===== src/rtl/mc_sequencer.sv =====
// mc_sequencer: multi-cycle fetch/decode/execute/memory/writeback phase sequencer with trap entry.
// Latency: one state per clock; phase strobes are combinational from state; trap_cause is registered.
// Stalls on mem_busy/reg_busy handshakes; optional memory-wait watchdog via `define MC_SEQ_WATCHDOG_EN.

module mc_sequencer #(
  parameter int NUM_EXC     = 3,
  parameter int TIMEOUT_CYC = 255,
  localparam int CAUSE_W    = $clog2(NUM_EXC + 3)
) (
  input  logic               clk,
  input  logic               reset,
  input  logic               mem_busy,
  input  logic               mem_valid,
  input  logic               reg_busy,
  input  logic               irq_pending,
  input  logic [NUM_EXC-1:0] exc,
  input  logic               dec_mem,
  input  logic               dec_store,
  input  logic               dec_rd_we,
  input  logic               dec_mret,
  input  logic               dec_csrw,
  input  logic               dec_illegal,
  output logic               mem_ce,
  output logic               mem_we,
  output logic               fetchflag,
  output logic               memflag,
  output logic               reg_enable,
  output logic               wbflag,
  output logic               pcflag,
  output logic               jump_to_isr,
  output logic               mret,
  output logic               csr_write,
  output logic [CAUSE_W-1:0] trap_cause,
  output logic               timeout_err,
  output logic [3:0]         state_o
);

  typedef enum logic [3:0] {
    S_RST          = 4'd0,
    S_FETCH_AWAIT  = 4'd1,
    S_FETCH        = 4'd2,
    S_DECODE_AWAIT = 4'd3,
    S_DECODE       = 4'd4,
    S_EXECUTE      = 4'd5,
    S_MEM_AWAIT    = 4'd6,
    S_MEM          = 4'd7,
    S_WRD_AWAIT    = 4'd8,
    S_WRD          = 4'd9,
    S_WRITEBACK    = 4'd10,
    S_TRAP         = 4'd11
  } state_t;

  localparam logic [CAUSE_W-1:0] CAUSE_ILL = CAUSE_W'(NUM_EXC);
  localparam logic [CAUSE_W-1:0] CAUSE_WD  = CAUSE_W'(NUM_EXC + 1);
  localparam logic [CAUSE_W-1:0] CAUSE_IRQ = CAUSE_W'(NUM_EXC + 2);
  localparam logic [15:0]        WD_LIMIT  = 16'(TIMEOUT_CYC - 1);

  state_t               state;
  state_t               state_next;
  logic [CAUSE_W-1:0]   cause_next;
  logic [CAUSE_W-1:0]   exc_idx;
  logic                 exc_any;
  logic                 wd_expired;
  logic                 wr_rd;

  assign exc_any = |exc;
  // mret and csr writes never have a register write-back phase.
  assign wr_rd   = dec_rd_we & ~dec_mret & ~dec_csrw;

  // Priority encode the exception sources: lowest set index wins.
  always_comb begin
    exc_idx = '0;
    for (int i = NUM_EXC - 1; i >= 0; i--) begin
      if (exc[i]) exc_idx = CAUSE_W'(i);
    end
  end

  // State register; reset forces RST asynchronously.
  always_ff @(posedge clk or posedge reset) begin
    if (reset) state <= S_RST;
    else       state <= state_next;
  end

  // Next-state and trap cause selection. Exit conditions are tested before the watchdog.
  always_comb begin
    state_next = state;
    cause_next = '0;
    case (state)
      S_RST:          state_next = S_FETCH_AWAIT;
      S_FETCH_AWAIT: begin
        if (exc_any) begin
          state_next = S_TRAP;
          cause_next = exc_idx;
        end else if (mem_busy) begin
          state_next = S_FETCH;
        end else if (wd_expired) begin
          state_next = S_TRAP;
          cause_next = CAUSE_WD;
        end
      end
      S_FETCH: begin
        if (!mem_busy) begin
          state_next = S_DECODE_AWAIT;
        end else if (wd_expired) begin
          state_next = S_TRAP;
          cause_next = CAUSE_WD;
        end
      end
      S_DECODE_AWAIT: if (reg_busy)  state_next = S_DECODE;
      S_DECODE:       if (!reg_busy) state_next = S_EXECUTE;
      S_EXECUTE: begin
        if (dec_illegal) begin
          state_next = S_TRAP;
          cause_next = CAUSE_ILL;
        end else if (dec_mem) begin
          state_next = S_MEM_AWAIT;
        end else if (wr_rd) begin
          state_next = S_WRD_AWAIT;
        end else begin
          state_next = S_WRITEBACK;
        end
      end
      S_MEM_AWAIT: begin
        if (exc_any) begin
          state_next = S_TRAP;
          cause_next = exc_idx;
        end else if (mem_busy) begin
          state_next = S_MEM;
        end else if (wd_expired) begin
          state_next = S_TRAP;
          cause_next = CAUSE_WD;
        end
      end
      S_MEM: begin
        if (!mem_busy) begin
          state_next = wr_rd ? S_WRD_AWAIT : S_WRITEBACK;
        end else if (wd_expired) begin
          state_next = S_TRAP;
          cause_next = CAUSE_WD;
        end
      end
      S_WRD_AWAIT:    if (reg_busy)  state_next = S_WRD;
      S_WRD:          if (!reg_busy) state_next = S_WRITEBACK;
      S_WRITEBACK: begin
        if (irq_pending) begin
          state_next = S_TRAP;
          cause_next = CAUSE_IRQ;
        end else begin
          state_next = S_FETCH_AWAIT;
        end
      end
      S_TRAP:         state_next = S_FETCH_AWAIT;
      default:        state_next = S_RST;
    endcase
  end

  // Capture the cause on the edge that enters TRAP; hold it otherwise.
  always_ff @(posedge clk or posedge reset) begin
    if (reset)                     trap_cause <= '0;
    else if (state_next == S_TRAP) trap_cause <= cause_next;
  end

`ifdef MC_SEQ_WATCHDOG_EN
  logic [15:0] wd_cnt;
  logic        timeout_q;
  logic        in_mem_wait;
  logic        enter_wait;

  assign in_mem_wait = (state == S_FETCH_AWAIT) || (state == S_FETCH) ||
                       (state == S_MEM_AWAIT)   || (state == S_MEM);
  assign enter_wait  = ((state_next == S_FETCH_AWAIT) && (state != S_FETCH_AWAIT)) ||
                       ((state_next == S_MEM_AWAIT)   && (state != S_MEM_AWAIT));
  assign wd_expired  = (wd_cnt == WD_LIMIT);
  assign timeout_err = timeout_q;

  // Wait-cycle counter: restarts on entering a memory wait, saturates at all-ones.
  always_ff @(posedge clk or posedge reset) begin
    if (reset)                          wd_cnt <= '0;
    else if (enter_wait)                wd_cnt <= '0;
    else if (in_mem_wait && ~&wd_cnt)   wd_cnt <= wd_cnt + 16'd1;
  end

  // Sticky flag: set whenever a watchdog trap is taken.
  always_ff @(posedge clk or posedge reset) begin
    if (reset)                                               timeout_q <= 1'b0;
    else if (state_next == S_TRAP && cause_next == CAUSE_WD) timeout_q <= 1'b1;
  end
`else
  // Memory waits are unbounded; the limit has no consumer in this build.
  logic unused_cfg;
  assign unused_cfg  = ^WD_LIMIT;
  assign wd_expired  = 1'b0;
  assign timeout_err = 1'b0;
`endif

  // Phase strobes decoded from the current state.
  always_comb begin
    mem_ce      = 1'b1;
    memflag     = 1'b0;
    fetchflag   = 1'b0;
    reg_enable  = 1'b0;
    wbflag      = 1'b0;
    pcflag      = 1'b0;
    jump_to_isr = 1'b0;
    case (state)
      S_FETCH_AWAIT:  mem_ce = 1'b0;
      S_FETCH: begin
        mem_ce    = 1'b0;
        fetchflag = mem_valid;
      end
      S_MEM_AWAIT, S_MEM: begin
        mem_ce  = 1'b0;
        memflag = 1'b1;
      end
      S_DECODE_AWAIT: reg_enable = 1'b1;
      S_WRD_AWAIT: begin
        reg_enable = 1'b1;
        wbflag     = 1'b1;
      end
      S_WRD:          wbflag = 1'b1;
      S_WRITEBACK:    pcflag = 1'b1;
      S_TRAP:         jump_to_isr = 1'b1;
      default: ;
    endcase
  end

  assign mem_we    = memflag & dec_store;
  assign mret      = pcflag & dec_mret;
  assign csr_write = pcflag & dec_csrw;
  assign state_o   = state;

endmodule


===== config.mk =====
export PLATFORM = ihp-sg13g2
export DESIGN_NAME = mc_sequencer
export DESIGN_NICKNAME = d
export VERILOG_FILES = /design/src/rtl/mc_sequencer.sv
export SDC_FILE = /design/constraint.sdc
export NUM_CORES = 1
export LEC_CHECK = 0
export BUFFER_PORTS_ARGS = -buffer_cell sg13g2_buf_2
export CAP_MARGIN = 0
export CELL_PAD_IN_SITES_DETAIL_PLACEMENT = 0
export CELL_PAD_IN_SITES_GLOBAL_PLACEMENT = 1
export CORE_AREA = 20 20 83 86
export CTS_CLUSTER_SIZE = 8
export DETAILED_ROUTE_END_ITERATION = 12
export DIE_AREA = 0 0 103 106
export GPL_TIMING_DRIVEN = 0
export PLACE_DENSITY = 0.84
export SYNTH_ARGS = -nofsm -noshare
export SYNTH_HDL_FRONTEND = slang
export SYNTH_SLANG_ARGS = --single-unit

===== constraint.sdc =====
create_clock -name clk -period 1.5 [get_ports clk]
set_clock_uncertainty 0.2 [all_clocks]
set_input_delay 0.15 -clock clk [delete_from_list [all_inputs] [get_ports clk]]
set_output_delay 0.15 -clock clk [all_outputs]
set_load 0.01 [all_outputs]

# Yosys cells after proc, flatten, opt, wreduce, memory -nomap -nowiden
# Cells that the tools add are included.
# classes
n_eq_ne,12
muxes,29
bitwise_logic,7
reduce_logical,8
# ops
cell,count
2-to-1 mux 4 bit,13
case mux 4 bit (11 select lines),1
"equality test 4 bit, second input constant",5
"equality test 4 x 3 -> 1 bit, second input constant",4
2-to-1 mux 3 bit,4
OR reduction 2 bit,5
case mux 3 bit (3 select lines),1
"equality test 4 x 2 -> 1 bit, second input constant",2
2-to-1 mux 1 bit,7
2-to-1 mux 2 bit,3
AND 1 bit,5
"equality test 4 x 1 -> 1 bit, second input constant",1
zero test 4 bit,1
OR reduction 4 bit,1
OR reduction 3 bit,1
inverter 1 bit,2
# word_totals
reg_bits,7
input_bits,15

# Depth between registers and ports, before layout
# Gate-level depths: netlist of the first run.
# logic_depth
ltp_word,8
depth_mapped,7

# Worst setup path before layout of the first run
# No wires, ideal clock.
# synth_path
path_type,register to register
from,register state[0] (netlist: state_o[0])
to,register trap_cause[0]
setup_ps,125
arrival_time_ps,901
slack_ps,274
path_stages_with_launch,7
n_path_buf,0
period_less_slack_ps,1226
path_cell_list,dfrbpq_1 -> nor2b_1 -> a22oi_1 -> nor2_1 -> a21o_2 -> and4_1 -> o21ai_1
# synth_via
elab_chain_len,4
word_cells_on_any_way,27
cone_classes,eq/ne (12); mux (12); reduce/logical (3)
# synth_lines
item,line_no,text
start: declaration,58,state_t state;
start signal: assignment,81,else state <= state_next;
equality test 4 bit / zero test 4 bit (equally long branches),88,case (state)
OR reduction 2 bit (no source line),-,
case mux 4 bit (11 select lines) *,88,
via state_next[3],59,state_t state_next;
equality test 4 bit *,160,else if (state_next == S_TRAP) trap_cause <= cause_next;
end signal: assignment,160,
end: declaration,33,"output logic [CAUSE_W-1:0] trap_cause,"
# The timed path passes the listed nets; every way through them passes the cells marked *.
# A chain may end at the register's enable or synchronous reset.

# Worst setup path after layout of the first run
# layout_path
from,register state[1] (netlist: state_o[1])
to,register trap_cause[1]
# layout_via
elab_chain_len,4
word_cells_on_any_way,27
cone_classes,eq/ne (12); mux (12); reduce/logical (3)
# layout_lines
item,line_no
equality test 4 bit (tied with other cells),88
OR reduction 2 bit (no source line) (tied with other cells),-
case mux 4 bit (11 select lines),88
equality test 4 bit,160
# Several ways; a longest one is shown, not always the timed one.

==> out/metrics.yaml, run 1 <==
critical_path:
  critical_path.max_stage_delay_ns: 0.21
  setup.worst_path.end_class: "register"
  slowest_stage: "or4_1"
  critPathLaunchType: "register"
  crit_required_ns: 1.32
  cp_max_fo: 8
  crit_chain: "buf_8, buf_4, inv_2, buf_4, or4_1, o21ai_1, nor2_2, and4_1, o21ai_1"
  critPathKind: "reg2reg"
  arrival_ns: 1.21
placement:
  place_congestion: 0.537
  port_buffers: 31
  dp_hpwl_um: 2730
  placed_cells: 137
cells_and_area:
  n_antenna_cell: 0
  area_delta_synth_final_pct: 32.4
  nets: 159
  layout_commonest_cell: "buf_2"
  drive_gt1_share_pct: 37.8
  final_cells: 143
  mostFrequentLayoutCells: "buf_2, o21ai_1, inv_1"
  fill_cells: 274
timing:
  hold_viol_final: 0
  fin_tns_setup_ns: 0
  setup_viol: 0
  rsz0062_at_grt: "no"
  timing.final.crit_share_pct: 92.8
  worst_pin_slew_ns: 0.183
  fmax_ghz: 0.718
  drv_slew: 0
  drv_fanout: 0
  relSlewSlack_pct: 92.7
  fin_crit_ns: 1.39
global_route:
  grt_pass1_wl_um: 5330
  grt_max_degree: 9
  antenna_found_initial: 0
  grt_pass1_vias: 845
  gr-total-overflow: 0
  grt_usage_pct: 4.39
floorplan:
  die-area_um2: 10900
  io_pins: 33
  taps: 0
  die_h_um: 106
  core_um2: 3770
  die_w_um: 103
  initial_core_util_pct: 33.1
  fp-row-count: 16
synth:
  yosysSeqAreaShare_pct: 27.5
  synth_top_area_share_pct: 27.5
  netlist_top_cells_area: "dfrbpq_1, o21ai_1, and2_1"
  syn_area_um2: 1250
  synthFlopType: "dfrbpq_1"
  synth_nets: 116
  synth_area_leader_cell: "dfrbpq_1"
  syn_inst: 101
  yosysUniqueCellTypes: 28
  syn_area_per_cell_um2: 12.4
  synth_seq_cells: 7
  yosysWarnings: 1
power_and_ir_drop:
  power_uw: 1310
  leakagePower_uw: 0.135
  irDropWorstVdd_v: 0.0102
  powerDensity_nw_per_um2: 791
drt:
  drc_errors: 0
  wl_um: 3260
  vias: 790
  routed_via_density: 5.52
  routedWlPerCell_um: 22.8
  antenna_left: 0
  dr.pass1.iters: 4
  drt_iter0_drc: 43
clock_network:
  htree_levels: 1
  clk_pin_slew_ns: 0.04
  clock_latency_ns: 0.15
  cts_tree: "built"
  cts_root_buf: "buf_2"
  cts_buffers: 3
  cts.path.max_buffers: 2
  numClockSinks: 7
run_status:
  status: "finished clean"
worst_hold_path:
  hold_class: "in2reg"
run:
  drv_cap: 0
## critical path: cells and delay by family, from the launching register on
family / cells / cell delay (ns)
AND/OR/NAND/NOR: 3 / 0.39
buffers and inverters: 4 / 0.31
flip-flops: 1 / 0.20
AO/OA/AOI/OAI: 2 / 0.16
## sequential cells by signal, indices dropped and copies added, names as in the netlist
signal and cells:
state_o 4, trap_cause 3
## path summary, 6_finish.rpt
| kind | from | endpoint | slack (ns) | cells after the start |
|---|---|---|---|---|
| min reg2reg | trap_cause[0]$_DFFE_PP0P_ | trap_cause[0]$_DFFE_PP0P_ | 0.11 | 2 |
| max | state_o[1]$_DFF_PP0_ | trap_cause[1]$_DFFE_PP0P_ | 0.11 | 9 |
| max in group asynchronous | reset | trap_cause[0]$_DFFE_PP0P_ | 0.93 | 2 |
| max reg2reg | state_o[1]$_DFF_PP0_ | trap_cause[1]$_DFFE_PP0P_ | 0.11 | 9 |
| min | exc[0] | trap_cause[1]$_DFFE_PP0P_ | 0.09 | 4 |
| min in group asynchronous | reset | state_o[0]$_DFF_PP0_ | 0.15 | 2 |
## cell families (layout without fill, tap and decap cells)
group	count (synthesis)	count (layout)	synth area share [%]
AND/OR/NAND/NOR	50	50	37.7
buffers and inverters	16	58	11.9
XOR/XNOR	1	1	1.16
other	1	1	0.581
flip-flops	7	7	27.5
AO/OA/AOI/OAI	26	26	21.2
## final cells by class
class | count | area (um^2) | area share, %
multi-input combinational | 77 | 753 | 45.6
timing repair buffer | 38 | 361 | 21.8
sequential | 7 | 348 | 21.1
buffer | 5 | 87.1 | 5.27
inverter | 11 | 63.5 | 3.84
clock buffer | 3 | 27.2 | 1.65
tie | 1 | 7.26 | 0.439
clock inverter | 1 | 5.44 | 0.329
## cells in the mapped netlist, types with 2 or more instances
| master | n |
|---|---|
| a22oi_1 | 5 |
| inv_1 | 10 |
| nand2_1 | 6 |
| a221oi_1 | 2 |
| a21oi_1 | 5 |
| nor3_1 | 5 |
| and4_1 | 2 |
| o21ai_1 | 12 |
| nor2b_1 | 7 |
| nor2_1 | 9 |
| nor2b_2 | 3 |
| and2_1 | 9 |
| nand3_1 | 2 |
| buf_8 | 3 |
| dfrbpq_1 | 7 |
| or3_1 | 2 |
## metrics by stage
stage	hold WS [ns]	util, %	worst slack, ns	instance area (um^2)
3_3_place_gp	0.0893	40.5	0.141	1530
4_1_cts	0.0967	43.1	0.0206	1630
5_1_grt	0.125	43.8	0.0161	1650
2_1_floorplan	0.0456	-	0.274	1250
6_report	0.0907	43.8	0.108	1650
3_5_place_dp	0.0997	41.5	-0.0908	1570
## per-layer routing
layer | routed length, um | global-route usage (%)
Metal2 | 1660 | 10.7
Metal5 | 0 | 0
Metal4 | 71 | 0
Metal3 | 1530 | 7.34
## what timing repair did
item | CTS | global route
hold endpoints to repair | 1 | 0
setup endpoints to repair | 5 | 5
setup buffers | 0 | 1
hold buffers | 1 | 0
resized for setup | 5 | 7
pin swaps | 0 | 2
## power breakdown
part | switching, uW | internal (uW)
logic | 404 | 404
registers | 46.0 | 373
clock network | 39.7 | 41.4
No activity file was read; power rests on OpenSTA's default activity.
==> run 2: changes to the inputs <==
--- a/config.mk
+++ b/config.mk
@@ -19,2 +19,3 @@
 export SYNTH_HDL_FRONTEND = slang
 export SYNTH_SLANG_ARGS = --single-unit
+export TNS_END_PERCENT = 10
==> constraint.sdc (replaced) <==
create_clock -name clk -period 1.5 [get_ports clk]
set_clock_uncertainty 0.2 [all_clocks]
set_input_delay 0.225 -clock clk [delete_from_list [all_inputs] [get_ports clk]]
set_output_delay 0.225 -clock clk [all_outputs]
set_load 0.01 [all_outputs]
==> run 2 against run 1 <==
  * Power is essentially flat
  * Count of clock-buffer cells in the layout is the same
  * Largest power group unchanged
  * Highest routed layer unchanged
  * Clock power is essentially flat
  * Sequential share of layout area grew 0.21 points
  * Via count grew 0.51%
  * Critical path type unchanged
  * Design area shrank 0.99%
  * Cell count shrank 1.4%
  * Non-clock buffer count shrank 2
==> out/metrics.yaml, run 2 (same netlist as run 1, synthesis figures left out) <==
cells_and_area:
  fill_cells: 273
  design_area_um2: 1640
  drive_gt1_share_pct: 40.4
  largest_register_ffs: 4
  area_delta_synth_final_pct: 31.1
  layout_commonest_cell: "buf_2"
  nets: 157
  n_antenna_cell: 0
  mostFrequentLayoutCells: "buf_2, o21ai_1, and2_1"
timing:
  hold_viol_final: 0
  drv_fanout: 0
  fin_tns_setup_ns: 0
  worst_pin_slew_ns: 0.183
  setup_ws_ns: 0.109
  timing.final.crit_share_pct: 92.7
  setup_viol: 0
  relSlewSlack_pct: 92.7
  drv_slew: 0
  fmax_ghz: 0.719
  rsz0062_at_grt: "no"
  fin_crit_ns: 1.39
critical_path:
  critical_path.max_stage_delay_ns: 0.21
  reg2reg_slack_ns: 0.11
  r2r_end: "trap_cause[1]$_DFFE_PP0P_"
  rr_startpoint: "state_o[1]$_DFF_PP0_"
  arrival_ns: 1.21
  reg2reg_depth: 9
  setup.worst_path.end_class: "register"
  slowest_stage: "or4_1"
  critPathKind: "reg2reg"
  crit_required_ns: 1.32
  crit_chain: "buf_8, buf_4, inv_2, buf_4, or4_1, o21ai_1, nor2_2, and4_1, o21ai_1"
  critPathLaunchType: "register"
  cp_max_fo: 8
worst_hold_path:
  min_to: "trap_cause[2]$_DFFE_PP0P_"
  hold_class: "in2reg"
  holdPathStages: 3
  hp-start: "irq_pending"
global_route:
  grt_pass1_wl_um: 5340
  gr-total-overflow: 0
  grt_pass1_vias: 837
  grt_usage_pct: 4.40
  grt_max_degree: 9
  antenna_found_initial: 0
power_and_ir_drop:
  leakagePower_uw: 0.137
  irDropWorstVdd_v: 0.00753
  powerDensity_nw_per_um2: 799
  power_uw: 1310
drt:
  wl_metal4_um: 80
  drc_errors: 0
  wl_um: 3250
  routed_via_density: 5.63
  drt-metal2-wl_um: 1620
  dr.pass1.iters: 4
  vias: 794
  drt_iter0_drc: 57
  routedWlPerCell_um: 23.0
  dr_wl_metal3_um: 1550
  antenna_left: 0
floorplan:
  die_w_um: 103
  fp-row-count: 16
  core_um2: 3770
  taps: 0
  io_pins: 33
  die_h_um: 106
  die-area_um2: 10900
  initial_core_util_pct: 33.1
run_status:
  status: "finished clean"
run:
  drv_cap: 0
placement:
  placed_area_um2: 1570
  pre_cts_ws_ns: -0.0908
  port_buffers: 31
  place_congestion: 0.537
  dp_hpwl_um: 2730
clock_network:
  clock_latency_ns: 0.15
  cts_tree: "built"
  clk_pin_slew_ns: 0.04
  cts.path.max_buffers: 2
  cts_buffers: 3
  htree_levels: 1
  numClockSinks: 7
  cts_root_buf: "buf_2"
[run 2: what timing repair did]
item | CTS | global route
pin swaps | 0 | 1
setup endpoints to repair | 6 | 7
gates resized for setup | 7 | 8
setup buffers | 0 | 0
hold buffers | 0 | 0
[run 2: layout make-up]
class                      instances  area (um^2)  share of cell area (%)
clock buffer                       3         27.2                    1.66
clock inverter                     1         5.44                   0.333
timing repair buffer              36          337                    20.6
tie                                1         7.26                   0.443
multi-input combinational         77          757                    46.2
sequential                         7          348                    21.3
inverter                          11         67.1                    4.10
buffer                             5         87.1                    5.32
[run 2: how the worst max path moves through the flow]
| stage | from | endpoint | slack [ns] | depth (start not counted) |
|---|---|---|---|---|
| after global routing | state_o[3]$_DFF_PP0_ | trap_cause[1]$_DFFE_PP0P_ | 0.03 | 8 |
| after detailed placement | state_o[1]$_DFF_PP0_ | trap_cause[0]$_DFFE_PP0P_ | -0.09 | 9 |
| after global placement | state_o[0]$_DFF_PP0_ | trap_cause[0]$_DFFE_PP0P_ | 0.14 | 6 |
| after CTS | state_o[3]$_DFF_PP0_ | reg_enable | 0.02 | 7 |
| after floorplan | state_o[0]$_DFF_PP0_ | trap_cause[0]$_DFFE_PP0P_ | 0.27 | 6 |
| final | state_o[1]$_DFF_PP0_ | trap_cause[1]$_DFFE_PP0P_ | 0.11 | 9 |
[run 2: power breakdown]
group          switching, uW  internal, uW  total (uW)
clock network           39.7          41.4        81.1
registers               46.0           373         419
logic                    406           402         808
total                    492           816        1310
[run 2: metal layers]
layer	global-route usage, %	share of wire, %	up-vias
Metal5	0	0	-
Metal4	0	2.5	0
Metal3	7.31	48	19
Metal1	-	-	423
Metal2	10.8	50	352
[run 2: through the flow]
stage | std cells | hold slack (ns) | utilization, %
after CTS | 141 | 0.0667 | 42.8
final | 141 | 0.0735 | 43.4
after detailed placement | 137 | 0.0997 | 41.5
after global routing | 141 | 0.0944 | 43.4
after floorplan | 101 | 0.101 | -
after global placement | 132 | 0.0893 | 40.5
[run 2: worst max-delay path, delay by kind of cell, from the launching register on]
family | cells | cell delay [ns]
buf+inv | 4 | 0.30
flops | 1 | 0.20
simple gates | 3 | 0.39
compound gates | 2 | 0.16
==> run 3: changes to the inputs <==
--- a/config.mk
+++ b/config.mk
@@ -11,4 +11,5 @@
 export CELL_PAD_IN_SITES_GLOBAL_PLACEMENT = 1
 export CORE_AREA = 20 20 83 86
+export CTS_BUF_LIST = sg13g2_buf_2
 export CTS_CLUSTER_SIZE = 8
 export DETAILED_ROUTE_END_ITERATION = 12
==> constraint.sdc (replaced) <==
create_clock -name clk -period 1.5 [get_ports clk]
set_clock_uncertainty 0.2 [all_clocks]
set_input_delay 0.225 -clock clk [delete_from_list [all_inputs] [get_ports clk]]
set_output_delay 0.225 -clock clk [all_outputs]
set_load 0.05 [all_outputs]
==> run 3 against run 2 <==
  * Register-to-register slack lost 0.03 ns
  * Cell count increased by 5.7%
  * Global-route usage increased by 0.077 points
  * Die area did not move
  * Power rose by 31%
  * Core utilization is 4.1 points higher
  * Routed wire length up 8.9%
  * First-iteration DRC count decreased by 35%
  * Critical path depth shrank 1
  * Largest power group unchanged
  * Maximum frequency is 3.3% lower
  * Clock power grew 8.5%
  * Sequential cell count stayed put
==> out/metrics.yaml, run 3 (same netlist as run 1, synthesis figures left out) <==
global_route:
  antenna_found_initial: 0
  grt_usage_pct: 4.48
  grt_pass1_wl_um: 5420
  grt_pass1_vias: 849
  grt_max_degree: 9
  gr-total-overflow: 0
floorplan:
  io_pins: 33
  core_um2: 3770
  taps: 0
  die_w_um: 103
  die-area_um2: 10900
  initial_core_util_pct: 33.1
  die_h_um: 106
  fp-row-count: 16
power_and_ir_drop:
  leakagePower_uw: 0.134
  irDropWorstVdd_v: 0.00992
  powerDensity_nw_per_um2: 957
drt:
  dr.pass1.iters: 4
  drt_iter0_drc: 37
  antenna_left: 0
  routed_via_density: 5.58
  vias: 832
  drc_errors: 0
  wl_um: 3540
  routedWlPerCell_um: 23.7
placement:
  pre_cts_ws_ns: -0.112
  port_buffers: 31
  dp_hpwl_um: 2760
  place_congestion: 0.538
timing:
  hold_viol_final: 0
  whs_ns: 0.0703
  drv_fanout: 0
  timing.final.crit_share_pct: 95.9
  setup_ws_ns: 0.0609
  fin_crit_ns: 1.44
  relSlewSlack_pct: 93.0
  setup_viol: 0
  worst_pin_slew_ns: 0.175
  fmax_ghz: 0.695
  rsz0062_at_grt: "yes"
  drv_slew: 0
run:
  drv_cap: 0
critical_path:
  slowest_stage: "dfrbpq_2"
  crit_required_ns: 1.07
  critPathLaunchType: "register"
  arrival_ns: 1.01
  critPathKind: "reg2out"
  crit_chain: "buf_8, buf_4, inv_2, buf_4, nor2_2, a22oi_1, nor2_2, buf_8"
  setup.worst_path.end_class: "output port"
  critical_path.max_stage_delay_ns: 0.21
  cp_max_fo: 8
cells_and_area:
  layout_commonest_cell: "buf_2"
  drive_gt1_share_pct: 43.0
  fill_cells: 248
  mostFrequentLayoutCells: "buf_2, o21ai_1, inv_1"
  largest_register_ffs: 4
  nets: 165
  area_delta_synth_final_pct: 43.5
  n_antenna_cell: 0
clock_network:
  clock_latency_ns: 0.16
  htree_levels: 1
  cts_buffers: 3
  cts_root_buf: "buf_2"
  cts.path.max_buffers: 2
  clk_pin_slew_ns: 0.04
  cts_tree: "built"
  numClockSinks: 7
worst_hold_path:
  hold_class: "in2reg"
run_status:
  status: "finished clean"
-- run 3: cell count changes in the layout (fill, tap and decap cells not counted), sizes merged --
cell / delta
buf: +8
-- run 3: worst max-delay path: cells and delay by family, from the launching register on --
kind,cells,cell delay (ns)
flip-flops,1,0.21
AO/OA/AOI/OAI,1,0.08
AND/OR/NAND/NOR,2,0.15
buffers and inverters,5,0.42
-- run 3: path summary, 6_finish.rpt --
check	startpoint	end	cells past startpoint	slack, ns
setup / recovery	state_o[1]$_DFF_PP0_	reg_enable	8	0.06
hold / removal	irq_pending	trap_cause[2]$_DFFE_PP0P_	3	0.07
setup reg to reg	state_o[1]$_DFF_PP0_	trap_cause[2]$_DFFE_PP0P_	9	0.08
hold reg to reg	trap_cause[0]$_DFFE_PP0P_	trap_cause[0]$_DFFE_PP0P_	2	0.11
max in group asynchronous	reset	state_o[1]$_DFF_PP0_	2	0.87
min in group asynchronous	reset	state_o[3]$_DFF_PP0_	2	0.20
-- run 3: repair_timing --
action	4_1_cts	5_1_grt
resized for setup	14	14
pin swaps	0	7
setup endpoints to repair	10	10
setup buffers	1	7
hold buffers	0	0
hold endpoints to repair	0	0
-- run 3: area by class of cell --
class	count	area, um^2	area share (%)
inverters	11	63.5	3.55
multi-input cells	77	773	43.2
tie cells	1	7.26	0.405
plain buffers	5	87.1	4.86
clock buffers	3	27.2	1.52
repair buffers	44	477	26.6
clock inverters	1	5.44	0.304
flip-flops and latches	7	350	19.6
-- run 3: layer usage --
metal   up-vias  routed length [um]  share of wire [%]  GRT usage, %
Metal1      443                   -                  -             -
Metal2      380                1920                 54          11.5
Metal3        9                1570                 44          7.04
Metal4        0                  47                1.3             0
Metal5        -                   0                  0             0
-- run 3: per-stage QoR --
step           power [uW]  utilization [%]  setup TNS [ns]  cell area [um^2]  std cells
6_report             1710             47.5               0              1790        149
5_1_grt              1820             47.5        -0.00971              1790        149
4_1_cts              1590             44.0        -0.00684              1660        142
3_5_place_dp         1430             41.6          -0.383              1570        137
3_3_place_gp         1390             40.7               0              1530        132
2_1_floorplan        1150                -         -0.0204              1250        101
-- run 3: report_power, final --
group,total [uW],switching (uW),internal [uW]
Combinational,1210,691,524
Clock,88.0,46.4,41.5
Sequential,411,36.3,375
Total,1710,774,940
